### src/rtl/vga_pkg.sv
// Shared VGA timing defaults, coordinate/colour types and the vertical scan-state encoding.
package vga_pkg;

    localparam int DEF_H_VISIBLE = 640;
    localparam int DEF_H_FP      = 16;
    localparam int DEF_H_SYNC    = 96;
    localparam int DEF_H_BP      = 48;
    localparam int DEF_V_VISIBLE = 480;
    localparam int DEF_V_FP      = 10;
    localparam int DEF_V_SYNC    = 2;
    localparam int DEF_V_BP      = 33;
    localparam int DEF_CLK_DIV   = 2;

    localparam int DEF_H_TOTAL = DEF_H_VISIBLE + DEF_H_FP + DEF_H_SYNC + DEF_H_BP;
    localparam int DEF_V_TOTAL = DEF_V_VISIBLE + DEF_V_FP + DEF_V_SYNC + DEF_V_BP;

    typedef logic [9:0] coord_t;

    typedef struct packed {
        logic [7:0] R;
        logic [7:0] G;
        logic [7:0] B;
    } rgb_t;

    typedef enum logic [1:0] {
        ACTIVE,
        VFP,
        VSYNC,
        VBP
    } scan_state_t;

endpackage

### src/rtl/vga_scan_gen_if.sv
// Raster bus: scan coordinates out to the colour mapper, its colour back in, and the DAC pins.
interface vga_scan_gen_if;
    import vga_pkg::*;

    logic [7:0] Red;
    logic [7:0] Green;
    logic [7:0] Blue;
    coord_t     DrawX;
    coord_t     DrawY;
    logic       pixel_clk;
    logic       pix_en;
    logic       hs;
    logic       vs;
    logic       blank_n;
    logic       sync_n;
    logic       frame_start;
    logic [7:0] VGA_R;
    logic [7:0] VGA_G;
    logic [7:0] VGA_B;

    modport master (
        input  Red, Green, Blue,
        output DrawX, DrawY, pixel_clk, pix_en, hs, vs, blank_n, sync_n,
               frame_start, VGA_R, VGA_G, VGA_B
    );

    modport slave (
        output Red, Green, Blue,
        input  DrawX, DrawY, pixel_clk, pix_en, hs, vs, blank_n, sync_n,
               frame_start, VGA_R, VGA_G, VGA_B
    );

endinterface

### src/rtl/vga_pix_div.sv
// Divides the system clock into a one-clock pix_en pulse and a ~50% duty pixel_clk.
module vga_pix_div #(
    parameter int CLK_DIV = 2
) (
    input  logic clk,
    input  logic reset_n,
    output logic pix_en,
    output logic pixel_clk
);

    localparam logic [3:0] DIV_LAST = 4'(CLK_DIV - 1);
    localparam logic [3:0] DIV_HALF = 4'(CLK_DIV / 2);

    logic [3:0] div;
    logic [3:0] div_nxt;

    always_comb begin
        div_nxt = (div == DIV_LAST) ? 4'd0 : div + 4'd1;
    end

    // pixel_clk follows the new divider value so it is high for div >= CLK_DIV/2
    always_ff @(posedge clk) begin
        if (!reset_n) begin
            div       <= 4'd0;
            pix_en    <= 1'b0;
            pixel_clk <= 1'b0;
        end else begin
            div       <= div_nxt;
            pix_en    <= (div == DIV_LAST);
            pixel_clk <= (div_nxt >= DIV_HALF);
        end
    end

endmodule

### src/rtl/vga_scan_gen.sv
// Raster scan generator: scan counters, registered HS/VS/blank and blank-gated DAC colour.
// Optional macro VGA_PIPE_ALIGN_EN adds a one-pixel stage on syncs/blank and registers mapper colour.
module vga_scan_gen
    import vga_pkg::*;
#(
    parameter int H_VISIBLE = DEF_H_VISIBLE,
    parameter int H_FP      = DEF_H_FP,
    parameter int H_SYNC    = DEF_H_SYNC,
    parameter int H_BP      = DEF_H_BP,
    parameter int V_VISIBLE = DEF_V_VISIBLE,
    parameter int V_FP      = DEF_V_FP,
    parameter int V_SYNC    = DEF_V_SYNC,
    parameter int V_BP      = DEF_V_BP,
    parameter int CLK_DIV   = DEF_CLK_DIV
) (
    input  logic           Clk,
    input  logic           Reset_n,
    vga_scan_gen_if.master vga
);

    localparam int H_TOTAL = H_VISIBLE + H_FP + H_SYNC + H_BP;
    localparam int V_TOTAL = V_VISIBLE + V_FP + V_SYNC + V_BP;

    localparam coord_t H_LAST    = coord_t'(H_TOTAL - 1);
    localparam coord_t V_LAST    = coord_t'(V_TOTAL - 1);
    localparam coord_t H_ACT_END = coord_t'(H_VISIBLE);
    localparam coord_t HS_START  = coord_t'(H_VISIBLE + H_FP);
    localparam coord_t HS_END    = coord_t'(H_VISIBLE + H_FP + H_SYNC);
    localparam coord_t V_ACT_END = coord_t'(V_VISIBLE);
    localparam coord_t VS_START  = coord_t'(V_VISIBLE + V_FP);
    localparam coord_t VS_END    = coord_t'(V_VISIBLE + V_FP + V_SYNC);

    if (H_TOTAL > 1024 || V_TOTAL > 1024) begin : g_total_check
        $error("vga_scan_gen: H_TOTAL=%0d / V_TOTAL=%0d do not fit 10-bit counters", H_TOTAL, V_TOTAL);
    end
    if (CLK_DIV < 2 || CLK_DIV > 8) begin : g_div_check
        $error("vga_scan_gen: CLK_DIV=%0d outside 2..8", CLK_DIV);
    end

    logic        pix_en;
    logic        pixel_clk;
    logic        pix_d;
    coord_t      hc;
    coord_t      vc;
    scan_state_t v_state;
    coord_t      draw_x;
    coord_t      draw_y;
    logic        hs_r;
    logic        vs_r;
    logic        blank_r;
    logic        frame_start;
    rgb_t        mapper_rgb;
    rgb_t        vga_rgb;

    vga_pix_div #(
        .CLK_DIV (CLK_DIV)
    ) u_pix_div (
        .clk       (Clk),
        .reset_n   (Reset_n),
        .pix_en    (pix_en),
        .pixel_clk (pixel_clk)
    );

    assign mapper_rgb = {vga.Red, vga.Green, vga.Blue};

    // pix_d marks the clock right after hc/vc moved, when the new position is presented
    always_ff @(posedge Clk) begin
        if (!Reset_n) begin
            hc    <= '0;
            vc    <= '0;
            pix_d <= 1'b0;
        end else begin
            pix_d <= pix_en;
            if (pix_en) begin
                if (hc == H_LAST) begin
                    hc <= '0;
                    vc <= (vc == V_LAST) ? coord_t'(0) : vc + coord_t'(1);
                end else begin
                    hc <= hc + coord_t'(1);
                end
            end
        end
    end

    always_comb begin
        if (vc < V_ACT_END) begin
            v_state = ACTIVE;
        end else if (vc < VS_START) begin
            v_state = VFP;
        end else if (vc < VS_END) begin
            v_state = VSYNC;
        end else begin
            v_state = VBP;
        end
    end

    always_ff @(posedge Clk) begin
        if (!Reset_n) begin
            draw_x      <= '0;
            draw_y      <= '0;
            hs_r        <= 1'b1;
            vs_r        <= 1'b1;
            blank_r     <= 1'b0;
            frame_start <= 1'b0;
        end else begin
            draw_x      <= hc;
            draw_y      <= vc;
            hs_r        <= !((hc >= HS_START) && (hc < HS_END));
            vs_r        <= (v_state != VSYNC);
            blank_r     <= (hc < H_ACT_END) && (v_state == ACTIVE);
            frame_start <= pix_d && (hc == '0) && (vc == '0);
        end
    end

`ifdef VGA_PIPE_ALIGN_EN
    logic hs_d;
    logic vs_d;
    logic blank_d;
    rgb_t rgb_cap;

    // Colour is sampled mid-pixel; syncs and colour then shift together one pixel behind DrawX
    always_ff @(posedge Clk) begin
        if (!Reset_n) begin
            hs_d    <= 1'b1;
            vs_d    <= 1'b1;
            blank_d <= 1'b0;
            rgb_cap <= '0;
            vga_rgb <= '0;
        end else begin
            if (pix_en) begin
                rgb_cap <= mapper_rgb;
            end
            if (pix_d) begin
                hs_d    <= hs_r;
                vs_d    <= vs_r;
                blank_d <= blank_r;
                vga_rgb <= blank_r ? rgb_cap : '0;
            end
        end
    end

    assign vga.hs      = hs_d;
    assign vga.vs      = vs_d;
    assign vga.blank_n = blank_d;
`else
    always_ff @(posedge Clk) begin
        if (!Reset_n) begin
            vga_rgb <= '0;
        end else begin
            vga_rgb <= blank_r ? mapper_rgb : '0;
        end
    end

    assign vga.hs      = hs_r;
    assign vga.vs      = vs_r;
    assign vga.blank_n = blank_r;
`endif

    assign vga.DrawX       = draw_x;
    assign vga.DrawY       = draw_y;
    assign vga.pix_en      = pix_en;
    assign vga.pixel_clk   = pixel_clk;
    assign vga.sync_n      = 1'b0;
    assign vga.frame_start = frame_start;
    assign vga.VGA_R       = vga_rgb.R;
    assign vga.VGA_G       = vga_rgb.G;
    assign vga.VGA_B       = vga_rgb.B;

endmodule

### src/flat_wrapper.sv
// flat-port wrapper written by rule: the top's interface ports become plain ports
module vga_scan_gen_flat import vga_pkg::*;
#(
    parameter int H_VISIBLE = DEF_H_VISIBLE,
    parameter int H_FP      = DEF_H_FP,
    parameter int H_SYNC    = DEF_H_SYNC,
    parameter int H_BP      = DEF_H_BP,
    parameter int V_VISIBLE = DEF_V_VISIBLE,
    parameter int V_FP      = DEF_V_FP,
    parameter int V_SYNC    = DEF_V_SYNC,
    parameter int V_BP      = DEF_V_BP,
    parameter int CLK_DIV   = DEF_CLK_DIV
)
  (Clk, Reset_n, vga_Red, vga_Green, vga_Blue, vga_DrawX, vga_DrawY, vga_pixel_clk, vga_pix_en, vga_hs, vga_vs, vga_blank_n, vga_sync_n, vga_frame_start, vga_VGA_R, vga_VGA_G, vga_VGA_B);
  vga_scan_gen_if vga_i ();
  input  logic Clk;
  input  logic Reset_n;
  input wire logic [$bits(vga_i.Red)-1:0] vga_Red;
  input wire logic [$bits(vga_i.Green)-1:0] vga_Green;
  input wire logic [$bits(vga_i.Blue)-1:0] vga_Blue;
  output wire logic [$bits(vga_i.DrawX)-1:0] vga_DrawX;
  output wire logic [$bits(vga_i.DrawY)-1:0] vga_DrawY;
  output wire logic [$bits(vga_i.pixel_clk)-1:0] vga_pixel_clk;
  output wire logic [$bits(vga_i.pix_en)-1:0] vga_pix_en;
  output wire logic [$bits(vga_i.hs)-1:0] vga_hs;
  output wire logic [$bits(vga_i.vs)-1:0] vga_vs;
  output wire logic [$bits(vga_i.blank_n)-1:0] vga_blank_n;
  output wire logic [$bits(vga_i.sync_n)-1:0] vga_sync_n;
  output wire logic [$bits(vga_i.frame_start)-1:0] vga_frame_start;
  output wire logic [$bits(vga_i.VGA_R)-1:0] vga_VGA_R;
  output wire logic [$bits(vga_i.VGA_G)-1:0] vga_VGA_G;
  output wire logic [$bits(vga_i.VGA_B)-1:0] vga_VGA_B;
  assign vga_i.Red = vga_Red;
  assign vga_i.Green = vga_Green;
  assign vga_i.Blue = vga_Blue;
  assign vga_DrawX = vga_i.DrawX;
  assign vga_DrawY = vga_i.DrawY;
  assign vga_pixel_clk = vga_i.pixel_clk;
  assign vga_pix_en = vga_i.pix_en;
  assign vga_hs = vga_i.hs;
  assign vga_vs = vga_i.vs;
  assign vga_blank_n = vga_i.blank_n;
  assign vga_sync_n = vga_i.sync_n;
  assign vga_frame_start = vga_i.frame_start;
  assign vga_VGA_R = vga_i.VGA_R;
  assign vga_VGA_G = vga_i.VGA_G;
  assign vga_VGA_B = vga_i.VGA_B;
  vga_scan_gen #(.H_VISIBLE(H_VISIBLE), .H_FP(H_FP), .H_SYNC(H_SYNC), .H_BP(H_BP), .V_VISIBLE(V_VISIBLE), .V_FP(V_FP), .V_SYNC(V_SYNC), .V_BP(V_BP), .CLK_DIV(CLK_DIV)) u_core (.Clk(Clk), .Reset_n(Reset_n), .vga(vga_i));
endmodule
### config.mk
export PLATFORM = asap7
export DESIGN_NAME = vga_scan_gen_flat
export DESIGN_NICKNAME = d
export VERILOG_FILES = /design/src/rtl/vga_pkg.sv /design/src/rtl/vga_scan_gen_if.sv /design/src/rtl/vga_pix_div.sv /design/src/rtl/vga_scan_gen.sv /design/src/flat_wrapper.sv
export SDC_FILE = /design/constraint.sdc
export NUM_CORES = 1
export LEC_CHECK = 0
export BUFFER_PORTS_ARGS = -buffer_cell BUFx2_ASAP7_75t_R
export CORE_ASPECT_RATIO = 1.25
export CORE_UTILIZATION = 30
export CORNER = BC
export CTS_BUF_LIST = BUFx16f_ASAP7_75t_R
export CTS_CLUSTER_DIAMETER = 15
export DETAILED_ROUTE_END_ITERATION = 6
export GPL_TIMING_DRIVEN = 0
export SYNTH_ARGS = -nofsm -noshare
export SYNTH_HDL_FRONTEND = slang
export SYNTH_SLANG_ARGS = --single-unit
### constraint.sdc
# times in ps, capacitances in fF
create_clock -name Clk -period 247 [get_ports Clk]
set_input_delay 37.05 -clock Clk [delete_from_list [all_inputs] [get_ports Clk]]
set_output_delay 37.05 -clock Clk [all_outputs]
set_load 1 [all_outputs]
==> out/metrics.yaml, run 1 <==
clocking:
  numCtsBuffers: 9
  holdBufCountCts: 0
  clkTransAtPathRegs_ps: 10
  cts_root_buf: "BUFx16f"
  cts-htree-levels: 3
  tritoncts: "done"
  clkSinkCount: 75
  cts-resized-gates: 0
  clkLatencyLatePin_ps: 38
  clk_path_buf_depth: 2
  post_cts.repair.setup_buffers: 0
detailed_routing:
  finalWirelength_um: 709
  wire_per_inst_um: 1.465
  drc: 0
  vias_per_cell: 5.264
  drt-initial-drc-count: 34
  via_count: 2548
  postRouteAntennaNets: 0
  dr.pass1.iters: 4
worst_hold_path:
  hold_path_depth: 2
  min_from: "vga_Red[1]"
  hold_end: "u_core.vga.VGA_R[1]"
  hp-class: "input pin to flop"
power:
  switchingPower_uw: 243.6
  internal_power_uw: 842.7
  p_sw_share_pct: 22.42
  power_frac_seq_pct: 43.5
  clkPwrFrac_pct: 52.1
  ir_worst_vdd_mv: 8.775
  p_leak_uw: 0.03284
  power_uw: 1086
  p_comb_share_pct: 4.4
  p_per_area_nw_per_um2: 21050
setup_path:
  crit_arrival_ps: 238
  timing.rr.end: "u_core.vc[6]"
  slowest_stage: "OR5x2"
  crit_path_end_kind: "flop"
  path_cells: "OR5x2, OR2x2, BUFx6f, OR3x1, BUFx6f, OAI21x1, AND3x2"
  path_buf_inv: 2
  critPathMaxFanout: 8
  r2r_cells: 7
  worstReg2RegStart: "u_core.hc[2]"
  start_kind: "flop"
  worstPathRequired_ps: 274
  timing.critical_path.mode_cell: "BUFx6f"
  regToRegSetupSlack_ps: 37
  critical-path-top-delay-family: "simple AND/OR/NAND/NOR gates"
  critical_path_class: "flop to flop"
  critPathMaxStageDelay_ps: 49
layout:
  final_common_cell: "BUFx2"
  layout-drive-gt1-share_pct: 38.72
  regArea_um2: 21.87
  mostFrequentLayoutCells: "BUFx2 (85), DFFHQNx1 (75), INVx1 (69), AND3x1 (34), AND2x2 (27)"
  area_growth_pct: 29.81
  nets: 411
  fillerInstances: 640
  multi_input_area_um2: 13.73
  final_core_util_pct: 39.64
  antennaDiodeCount: 0
yosys:
  synth_area_um2: 39.76
  async_flop_share_pct: 0
  syn_nets: 326
  ys_seq_elements: 75
  synth_seq_area_share_pct: 55.01
  synth_cell_types: 27
  avgSynthCellArea_um2: 0.1325
  netlist_instances: 300
  synthFlopType: "DFFHQNx1"
  ys_warn_count: 1
sta:
  fmax_mhz: 4751
  rsz0062_at_grt: "no"
  tightestPinTransition_ps: 58.52
  finClkSkew_ps: 4.216
  hold_slack_ps: 9.145
  min_period_ps: 210.5
  max_slew_margin_pct: 81.71
  setup_viol: 0
  hold_viol: 0
  fin_tns_setup_ps: 0
  period_share_pct: 85.21
  slew_violations: 0
outcome:
  outcome: "complete, no violations"
floorplan:
  initial_core_util_pct: 30.54
  die_h_um: 14.87
  fp.dieArea_um2: 182.8
  die_w_um: 12.30
  num_rows: 47
  core_um2: 130.2
  ios: 77
flow_run:
  drv_cap: 0
global_routing:
  grt_usage_pct: 4.902
  grt_max_degree: 15
  overflow: 0
  grt_pass1_vias: 2458
  grt_pass1_wl_um: 1130
placement:
  dp_hpwl_um: 553.9
  gp_congestion: 0.5658
  numPortBuffers: 74
[power groups by stage]
| stage | Combinational (uW) | Clock (uW) | Sequential [uW] |
|---|---|---|---|
| finish | 47.3 | 566 | 473 |
| global route | 50.1 | 588 | 473 |
| CTS | 48.0 | 573 | 474 |
| detailed placement | 47.9 | 0 | 485 |
| global placement | 47.7 | 0 | 485 |
| floorplan | 27.3 | 0 | 484 |
[layer usage]
layer | wire [um] | share of wire, % | track usage (%)
M2 | 277 | 39 | 9.970
M5 | 37 | 5.2 | 2.531
M3 | 319 | 45 | 9.132
M7 | 0 | 0 | 0
M4 | 75 | 11 | 2.530
M6 | 0 | 0 | 0
[final cells by class]
cell class	instances	share of cell area [%]
plain buffers	13	2.119
clock buffers	9	5.593
clock inverters	7	1.610
inverters	69	5.847
multi-input cells	142	26.61
flip-flops and latches	75	42.37
well taps	94	5.311
tie cells	1	0.08475
repair buffers	74	10.45
[synth_stat cells (all sizes together) (2+ instances only)]
| cell type | number | area [um^2] |
|---|---|---|
| DFFHQN | 75 | 21.87 |
| INV | 69 | 3.018 |
| AND3 | 37 | 3.281 |
| AND2 | 27 | 2.362 |
| OR3 | 16 | 1.400 |
| BUF | 13 | 1.094 |
| NAND2 | 9 | 0.7873 |
| OR4 | 9 | 0.9185 |
| OR2 | 7 | 0.6707 |
| AO21 | 6 | 0.5249 |
| NOR2 | 6 | 0.5249 |
| OAI21 | 6 | 0.6998 |
| XNOR2 | 5 | 0.8165 |
| OA21 | 3 | 0.3062 |
| AND4 | 2 | 0.2041 |
| AND5 | 2 | 0.2333 |
| OR5 | 2 | 0.2479 |
| XOR2 | 2 | 0.3208 |
[per-stage QoR]
| stage | worst slack (ps) | std cells | instance area [um^2] |
|---|---|---|---|
| after floorplan | 42.68 | 300 | 39.76 |
| after global placement | 35.73 | 468 | 47.90 |
| after detailed placement | 35.53 | 468 | 47.90 |
| after CTS | 37.35 | 484 | 51.61 |
| after global routing | 30.77 | 484 | 51.61 |
| final | 36.53 | 484 | 51.61 |
[worst max path at each step]
stage / from / cells after the start / end
after floorplan: u_core.hc[2] / 7 / u_core.vc[6]
after global routing: u_core.hc[2] / 7 / u_core.vc[8]
after CTS: u_core.hc[2] / 7 / u_core.vc[6]
after global placement: u_core.hc[2] / 7 / u_core.vc[6]
final: u_core.hc[2] / 7 / u_core.vc[6]
after detailed placement: u_core.hc[2] / 7 / u_core.vc[6]
[flip-flops by register name, indices dropped and copies added (netlist names), 4 cells and up]
register and flops:
u_core.vga.VGA_B 8, u_core.vga.DrawY 10, u_core.u_pix_div.div 4, u_core.vga.VGA_G 8, u_core.vga.DrawX 10, u_core.vc 10
u_core.hc 10, u_core.vga.VGA_R 8
[cell families (layout without fill, tap and decap cells)]
kind of cell / after synthesis / in the layout / synth area share [%]
buffers and inverters: 82 / 172 / 10.34
AOI/OAI and AO/OA: 16 / 16 / 4.144
xor gates and xnor gates: 7 / 7 / 2.860
DFF: 75 / 75 / 55.01
and+or+nand+nor: 119 / 119 / 27.54
other: 1 / 1 / 0.1100
(Power assumes the default switching activity.)
==> run 2, diff against run 1 <==
Settings changed: ABC_AREA set to 1.
==> run 2 against run 1 <==
  * Setup slack better by 29 ps
  * Critical path type unchanged
  * Critical path depth unchanged
  * Clock skew down 1.1 ps
  * Final area up 8.2%
  * Critical endpoint is now u_core.vc[8]
  * Largest cell class unchanged
==> out/metrics.yaml, run 2 <==
outcome:
  outcome: "complete, no violations"
layout:
  antennaDiodeCount: 0  # unchanged
  fillerInstances: 726  # +13%
  area_growth_pct: 26.81
  mostFrequentLayoutCells: "BUFx2 (82), INVx1 (76), DFFHQNx1 (75), NOR2x1 (46), AND3x1 (31)"
  final_core_util_pct: 39.09  # -0.55 points
  postLayoutCellArea_um2: 55.86  # +8.2%
  layout-drive-gt1-share_pct: 30.84  # -7.9 points
  nets: 449  # +9.2%
  final_common_cell: "BUFx2"
clocking:
  clkSinkCount: 75  # unchanged
  cts-resized-gates: 0  # unchanged
  holdBufCountCts: 0  # unchanged
  tritoncts: "done"
  clkLatencyLatePin_ps: 37  # about the same
  clk_path_buf_depth: 2  # unchanged
  post_cts.repair.setup_buffers: 0  # unchanged
  clkTransAtPathRegs_ps: 9  # about the same
  cts_root_buf: "BUFx16f"
  cts-htree-levels: 3  # unchanged
  numCtsBuffers: 9  # unchanged
floorplan:
  die_w_um: 12.84  # +4.4%
  num_rows: 49  # +4.3%
  initial_core_util_pct: 30.83  # +0.29 points
  core_um2: 142.9  # +9.7%
  die_h_um: 15.55  # +4.5%
  fp.dieArea_um2: 199.6  # +9.1%
  ios: 77  # unchanged
detailed_routing:
  wl_m4_um: 53  # -29%
  finalWirelength_um: 771  # +8.7%
  via_count: 2756  # +8.2%
  wire_per_inst_um: 1.466  # about the same
  vias_per_cell: 5.240  # -0.47%
  drt-initial-drc-count: 50  # +47%
  wl_m3_um: 370  # +16%
  drc: 0  # unchanged
  dr.pass1.iters: 3  # -1
  postRouteAntennaNets: 0  # unchanged
  wl_m2_um: 283  # +2.2%
sta:
  min_period_ps: 181.0  # -29.46 ps
  period_share_pct: 73.28  # -12 points
  fmax_mhz: 5525  # +16%
  hold_viol: 0  # unchanged
  slew_violations: 0  # unchanged
  finClkSkew_ps: 3.124  # -1.092 ps
  hold_slack_ps: 10.94  # +1.791 ps
  rsz0062_at_grt: "no"
  setup_viol: 0  # unchanged
  max_slew_margin_pct: 85.49  # +3.8 points
  tightestPinTransition_ps: 46.45  # -12.07 ps
  fin_tns_setup_ps: 0  # unchanged
setup_path:
  timing.critical_path.mode_cell: "NOR2x2"
  worstPathRequired_ps: 280  # +6 ps
  slowest_stage: "DFFHQNx1"
  critPathMaxFanout: 8  # unchanged
  critical_path_class: "flop to flop"
  start_kind: "flop"
  path_buf_inv: 0  # -2
  critPathMaxStageDelay_ps: 54  # +5 ps
  path_cells: "NOR2x2, NAND2x2, NOR2x2, NAND2x2, NOR2x2, AOI21x1, NOR2x2"
  crit_path_end_kind: "flop"
  critical-path-top-delay-family: "simple AND/OR/NAND/NOR gates"
  crit_arrival_ps: 214  # -24 ps
flow_run:
  drv_cap: 0  # unchanged
yosys:
  ys_top_cells_by_count: "INVx1 (76), DFFHQNx1 (75), NOR2x1 (46)"
  synth_cell_types: 27  # unchanged
  ys_warn_count: 1  # unchanged
  synth_top_area_share_pct: 49.65  # -5.4 points
  ys_seq_elements: 75  # unchanged
  synthTopCellsByArea: "DFFHQNx1 (50%), NOR2x1 (9.1%), INVx1 (7.5%)"
  async_flop_share_pct: 0  # unchanged
  synth_seq_area_share_pct: 49.65  # -5.4 points
  synthFlopType: "DFFHQNx1"
  yosys.area.top_type: "DFFHQNx1"
  avgSynthCellArea_um2: 0.1303  # -1.7%
  netlist_instances: 338  # +13%
  yosysMostFrequentCell: "INVx1"
  synth_area_um2: 44.05  # +11%
  syn_nets: 364  # +12%
placement:
  dp_hpwl_um: 596.2  # +7.6%
  numPortBuffers: 74  # unchanged
  gp_congestion: 0.5342  # -5.6%
  place_area_um2: 52.30  # +9.2%
global_routing:
  grt_usage_pct: 5.023  # +0.12 points
  grt_max_degree: 13  # -2
  grt_pass1_vias: 2778  # +13%
  overflow: 0  # unchanged
  grt_pass1_wl_um: 1253  # +11%
power:
  power_uw: 1101  # +1.3%
  p_per_area_nw_per_um2: 19710  # -6.4%
  p_leak_uw: 0.03313  # +0.89%
  ir_worst_vdd_mv: 7.436  # -15%
worst_hold_path:
  hp-class: "input pin to flop"
## run 2: metal layers
layer	global-route usage, %	share of wire, %	vias to the layer above
M7	0	0	-
M5	3.508	8.2	0
M3	9.672	48	119
M4	1.878	6.9	62
M1	-	-	1187
M6	0	0	0
M2	9.664	37	1388
## run 2: cell type report
cell class	count	area [um^2]	share of cell area [%]
plain buffers	13	1.079	1.932
clock buffers	10	3.208	5.743
clock inverters	6	0.3499	0.6265
inverters	77	3.397	6.082
multi-input cells	172	17.66	31.61
flip-flops and latches	75	21.87	39.15
well taps	98	2.858	5.116
tie cells	1	0.04374	0.07831
repair buffers	74	5.395	9.658
## run 2: per-stage QoR
step	instances	setup WS, ps
floorplan	338	73.50
global placement	510	62.77
finish	526	65.99
global route	526	59.08
CTS	526	65.81
detailed placement	510	61.52
## run 2: worst paths after layout
check                           from                       to  slack (ps)  cells past startpoint
max reg2reg             u_core.hc[0]             u_core.vc[8]          66                      7
min                     vga_Green[6]      u_core.vga.VGA_G[6]          11                      2
max                     u_core.hc[0]             u_core.vc[8]          66                      7
min reg2reg  u_core.u_pix_div.div[3]  u_core.u_pix_div.div[3]          43                      1
## run 2: where the power goes
| part | total (uW) | internal, uW | switching [uW] |
|---|---|---|---|
| combinational | 49.9 | 25.1 | 24.8 |
| clock | 577 | 374 | 203 |
| sequential | 474 | 470 | 4.46 |
| total | 1100 | 868 | 232 |
## run 2: cells by family after synthesis
| family | share of synthesized area [%] |
|---|---|
| buffers and inverters | 10.16 |
| DFF | 49.65 |
| AOI/OAI and AO/OA | 7.514 |
| and+or+nand+nor | 31.48 |
| other | 0.09930 |
| xor gates and xnor gates | 1.092 |
==> run 3, diff against run 2 <==
Settings changed: ABC_AREA 1 to 0.
Clock period 247 ps to 150 ps, I/O delays scaled along.
==> run 3 against run 2 <==
  * The run now ends with setup timing unresolved
  * Setup slack worse by 100 ps
  * Worst hold slack got worse by 2.6 ps
  * Via count shrank 1.4%
  * Clock skew shrank 0.35 ps
  * Critical path type unchanged
==> out/metrics.yaml, run 3 (synthesis results as in run 1) <==
global_routing:
  overflow: 0  # unchanged
  grt_pass1_vias: 2657  # -4.4%
  grt_pass1_wl_um: 1231  # -1.8%
  grt_max_degree: 14  # +1
  grt_usage_pct: 5.184  # +0.16 points
worst_hold_path:
  hp-class: "input pin to flop"
clocking:
  cts-htree-levels: 3  # unchanged
  clkTransAtPathRegs_ps: 9  # about the same
  clk_path_buf_depth: 2  # unchanged
  tritoncts: "done"
  cts_root_buf: "BUFx16f"
  clkLatencyLatePin_ps: 37  # about the same
  numCtsBuffers: 9  # unchanged
  clkSinkCount: 75  # unchanged
setup_path:
  crit_end: "u_core.hc[9]"
  critPathMaxFanout: 2  # -6
  crit_arrival_ps: 213  # about the same
  worstPathRequired_ps: 178  # -102 ps
  regToRegSetupSlack_ps: -36  # -102 ps
  timing.rr.end: "u_core.hc[9]"
  path_cells: "OR5x2, BUFx3, OR3x1, OR2x2, XNOR2x2, AND3x1"
  start_kind: "flop"
  worstSetupStartpoint: "u_core.hc[0]"
  critPathMaxStageDelay_ps: 43  # -11 ps
  critical_path_class: "flop to flop"
  r2r_cells: 6  # -1
  crit_path_end_kind: "flop"
  worstReg2RegStart: "u_core.hc[0]"
  slowest_stage: "OR5x2"
sta:
  period_share_pct: 123.9  # +51 points
  finClkSkew_ps: 2.775  # -0.3490 ps
  hold_slack_ps: 8.305  # -2.631 ps
  rsz0062_at_grt: "yes"
  fmax_mhz: 5381  # -2.6%
  hold_viol: 0  # unchanged
  slew_violations: 0  # unchanged
  tightestPinTransition_ps: 56.21  # +9.758 ps
  setup_ws_ps: -35.85  # -101.8 ps
  max_slew_margin_pct: 82.44  # -3.0 points
  setup_viol: 16  # +16
  min_period_ps: 185.8  # +4.834 ps
floorplan:
  fp.dieArea_um2: 182.8  # -8.4%
  initial_core_util_pct: 30.54  # -0.29 points
  die_h_um: 14.87  # -4.3%
  num_rows: 47  # -4.1%
  core_um2: 130.2  # -8.9%
  ios: 77  # unchanged
  die_w_um: 12.30  # -4.2%
detailed_routing:
  drt-initial-drc-count: 58  # +16%
  vias_per_cell: 5.197  # -0.81%
  drc: 0  # unchanged
  finalWirelength_um: 747  # -3.1%
  postRouteAntennaNets: 0  # unchanged
  via_count: 2718  # -1.4%
  wire_per_inst_um: 1.428  # -2.6%
  dr.pass1.iters: 2  # -1
flow_run:
  drv_cap: 0  # unchanged
placement:
  pre_cts_slack_ps: -61.01  # -122.5 ps
  place_area_um2: 47.90  # -8.4%
  post-place-cells: 468  # -8.2%
  dp_hpwl_um: 561.4  # -5.8%
  gp_congestion: 0.5286  # -1.0%
  numPortBuffers: 74  # unchanged
layout:
  antennaDiodeCount: 0  # unchanged
  nets: 450  # +0.22%
  postLayoutCellArea_um2: 55.02  # -1.5%
  fin_cells: 523  # -0.57%
  fillerInstances: 633  # -13%
  area_growth_pct: 38.39
  layout-drive-gt1-share_pct: 44.76  # +14 points
  final_common_cell: "BUFx2"
  mostFrequentLayoutCells: "BUFx2 (108), DFFHQNx1 (73), INVx1 (69), AND3x1 (34), AND2x2 (27)"
power:
  power_uw: 1839  # +67%
  p_leak_uw: 0.03684  # +11%
  p_per_area_nw_per_um2: 33420  # +70%
  ir_worst_vdd_mv: 10.78  # +45%
outcome:
  violations: "setup timing"
  outcome: "finished, violations left"
run 3: cell types whose count changed in the layout (fill, tap and decap cells not counted), sizes merged, moves of 9 or more:
cell / change
NOR2: -47
BUF: +39
AND2: +20
NAND2: -19
OR3: +15
AOI21: -11
INV: -9
OR4: +9
run 3: cell type report:
cell class / count / area, um^2 / area share, %
Clock inverter: 6 / 0.6561 / 1.192
Tap cell: 94 / 2.741 / 4.981
Buffer: 11 / 0.8748 / 1.590
Timing Repair Buffer: 115 / 8.690 / 15.79
Sequential cell: 75 / 21.90 / 39.80
Multi-Input combinational cell: 142 / 13.88 / 25.23
Tie cell: 1 / 0.04374 / 0.07949
Clock buffer: 10 / 3.208 / 5.829
Inverter: 69 / 3.033 / 5.511
run 3: per-stage QoR:
step / util (%) / setup TNS (ps)
4_1_cts: 42.28 / -427.9
3_5_place_dp: 36.79 / -647.7
3_3_place_gp: 36.79 / -635.9
5_1_grt: 42.26 / -476.8
6_report: 42.26 / -412.3
2_1_floorplan: - / -543.6
run 3: worst min path at each step:
| stage | from | endpoint | slack [ps] | cells after the start |
|---|---|---|---|---|
| 6_report | vga_Blue[3] | u_core.vga.VGA_B[3] | 8 | 3 |
| 5_1_grt | vga_Green[4] | u_core.vga.VGA_G[4] | 7 | 3 |
| 4_1_cts | vga_Blue[3] | u_core.vga.VGA_B[3] | 8 | 3 |
| 3_5_place_dp | vga_Red[6] | u_core.vga.VGA_R[6] | 35 | 2 |
| 3_3_place_gp | vga_Red[4] | u_core.vga.VGA_R[4] | 35 | 2 |
| 2_1_floorplan | vga_Green[0] | u_core.vga.VGA_G[0] | 23 | 1 |
run 3: power by group:
| group | switching, uW | internal [uW] |
|---|---|---|
| Clock | 342 | 623 |
| Combinational | 41.1 | 52.9 |
| Sequential | 5.78 | 774 |
run 3: critical path, delay by kind of cell (launching register included):
kind / cells / cell delay [ps]
flip-flops: 1 / 37
buffers and inverters: 1 / 17
XOR/XNOR: 1 / 21
AND/OR/NAND/NOR: 4 / 101
run 3: timing repair:
item / 4_1_cts / 5_1_grt
setup buffers: 16 / 1
cloned: 0 / 0
setup endpoints to repair: 15 / 17
endpoints found under the hold margin: 24 / 0
gates resized for setup: 9 / 0
pin swaps: 10 / 3
hold buffers: 24 / 0
run 3: metal layers:
metal	GRT usage (%)	wire length (um)
M6	0	0
M4	2.772	84
M7	0	0
M3	10.17	351
M5	2.003	24
M2	10.43	286
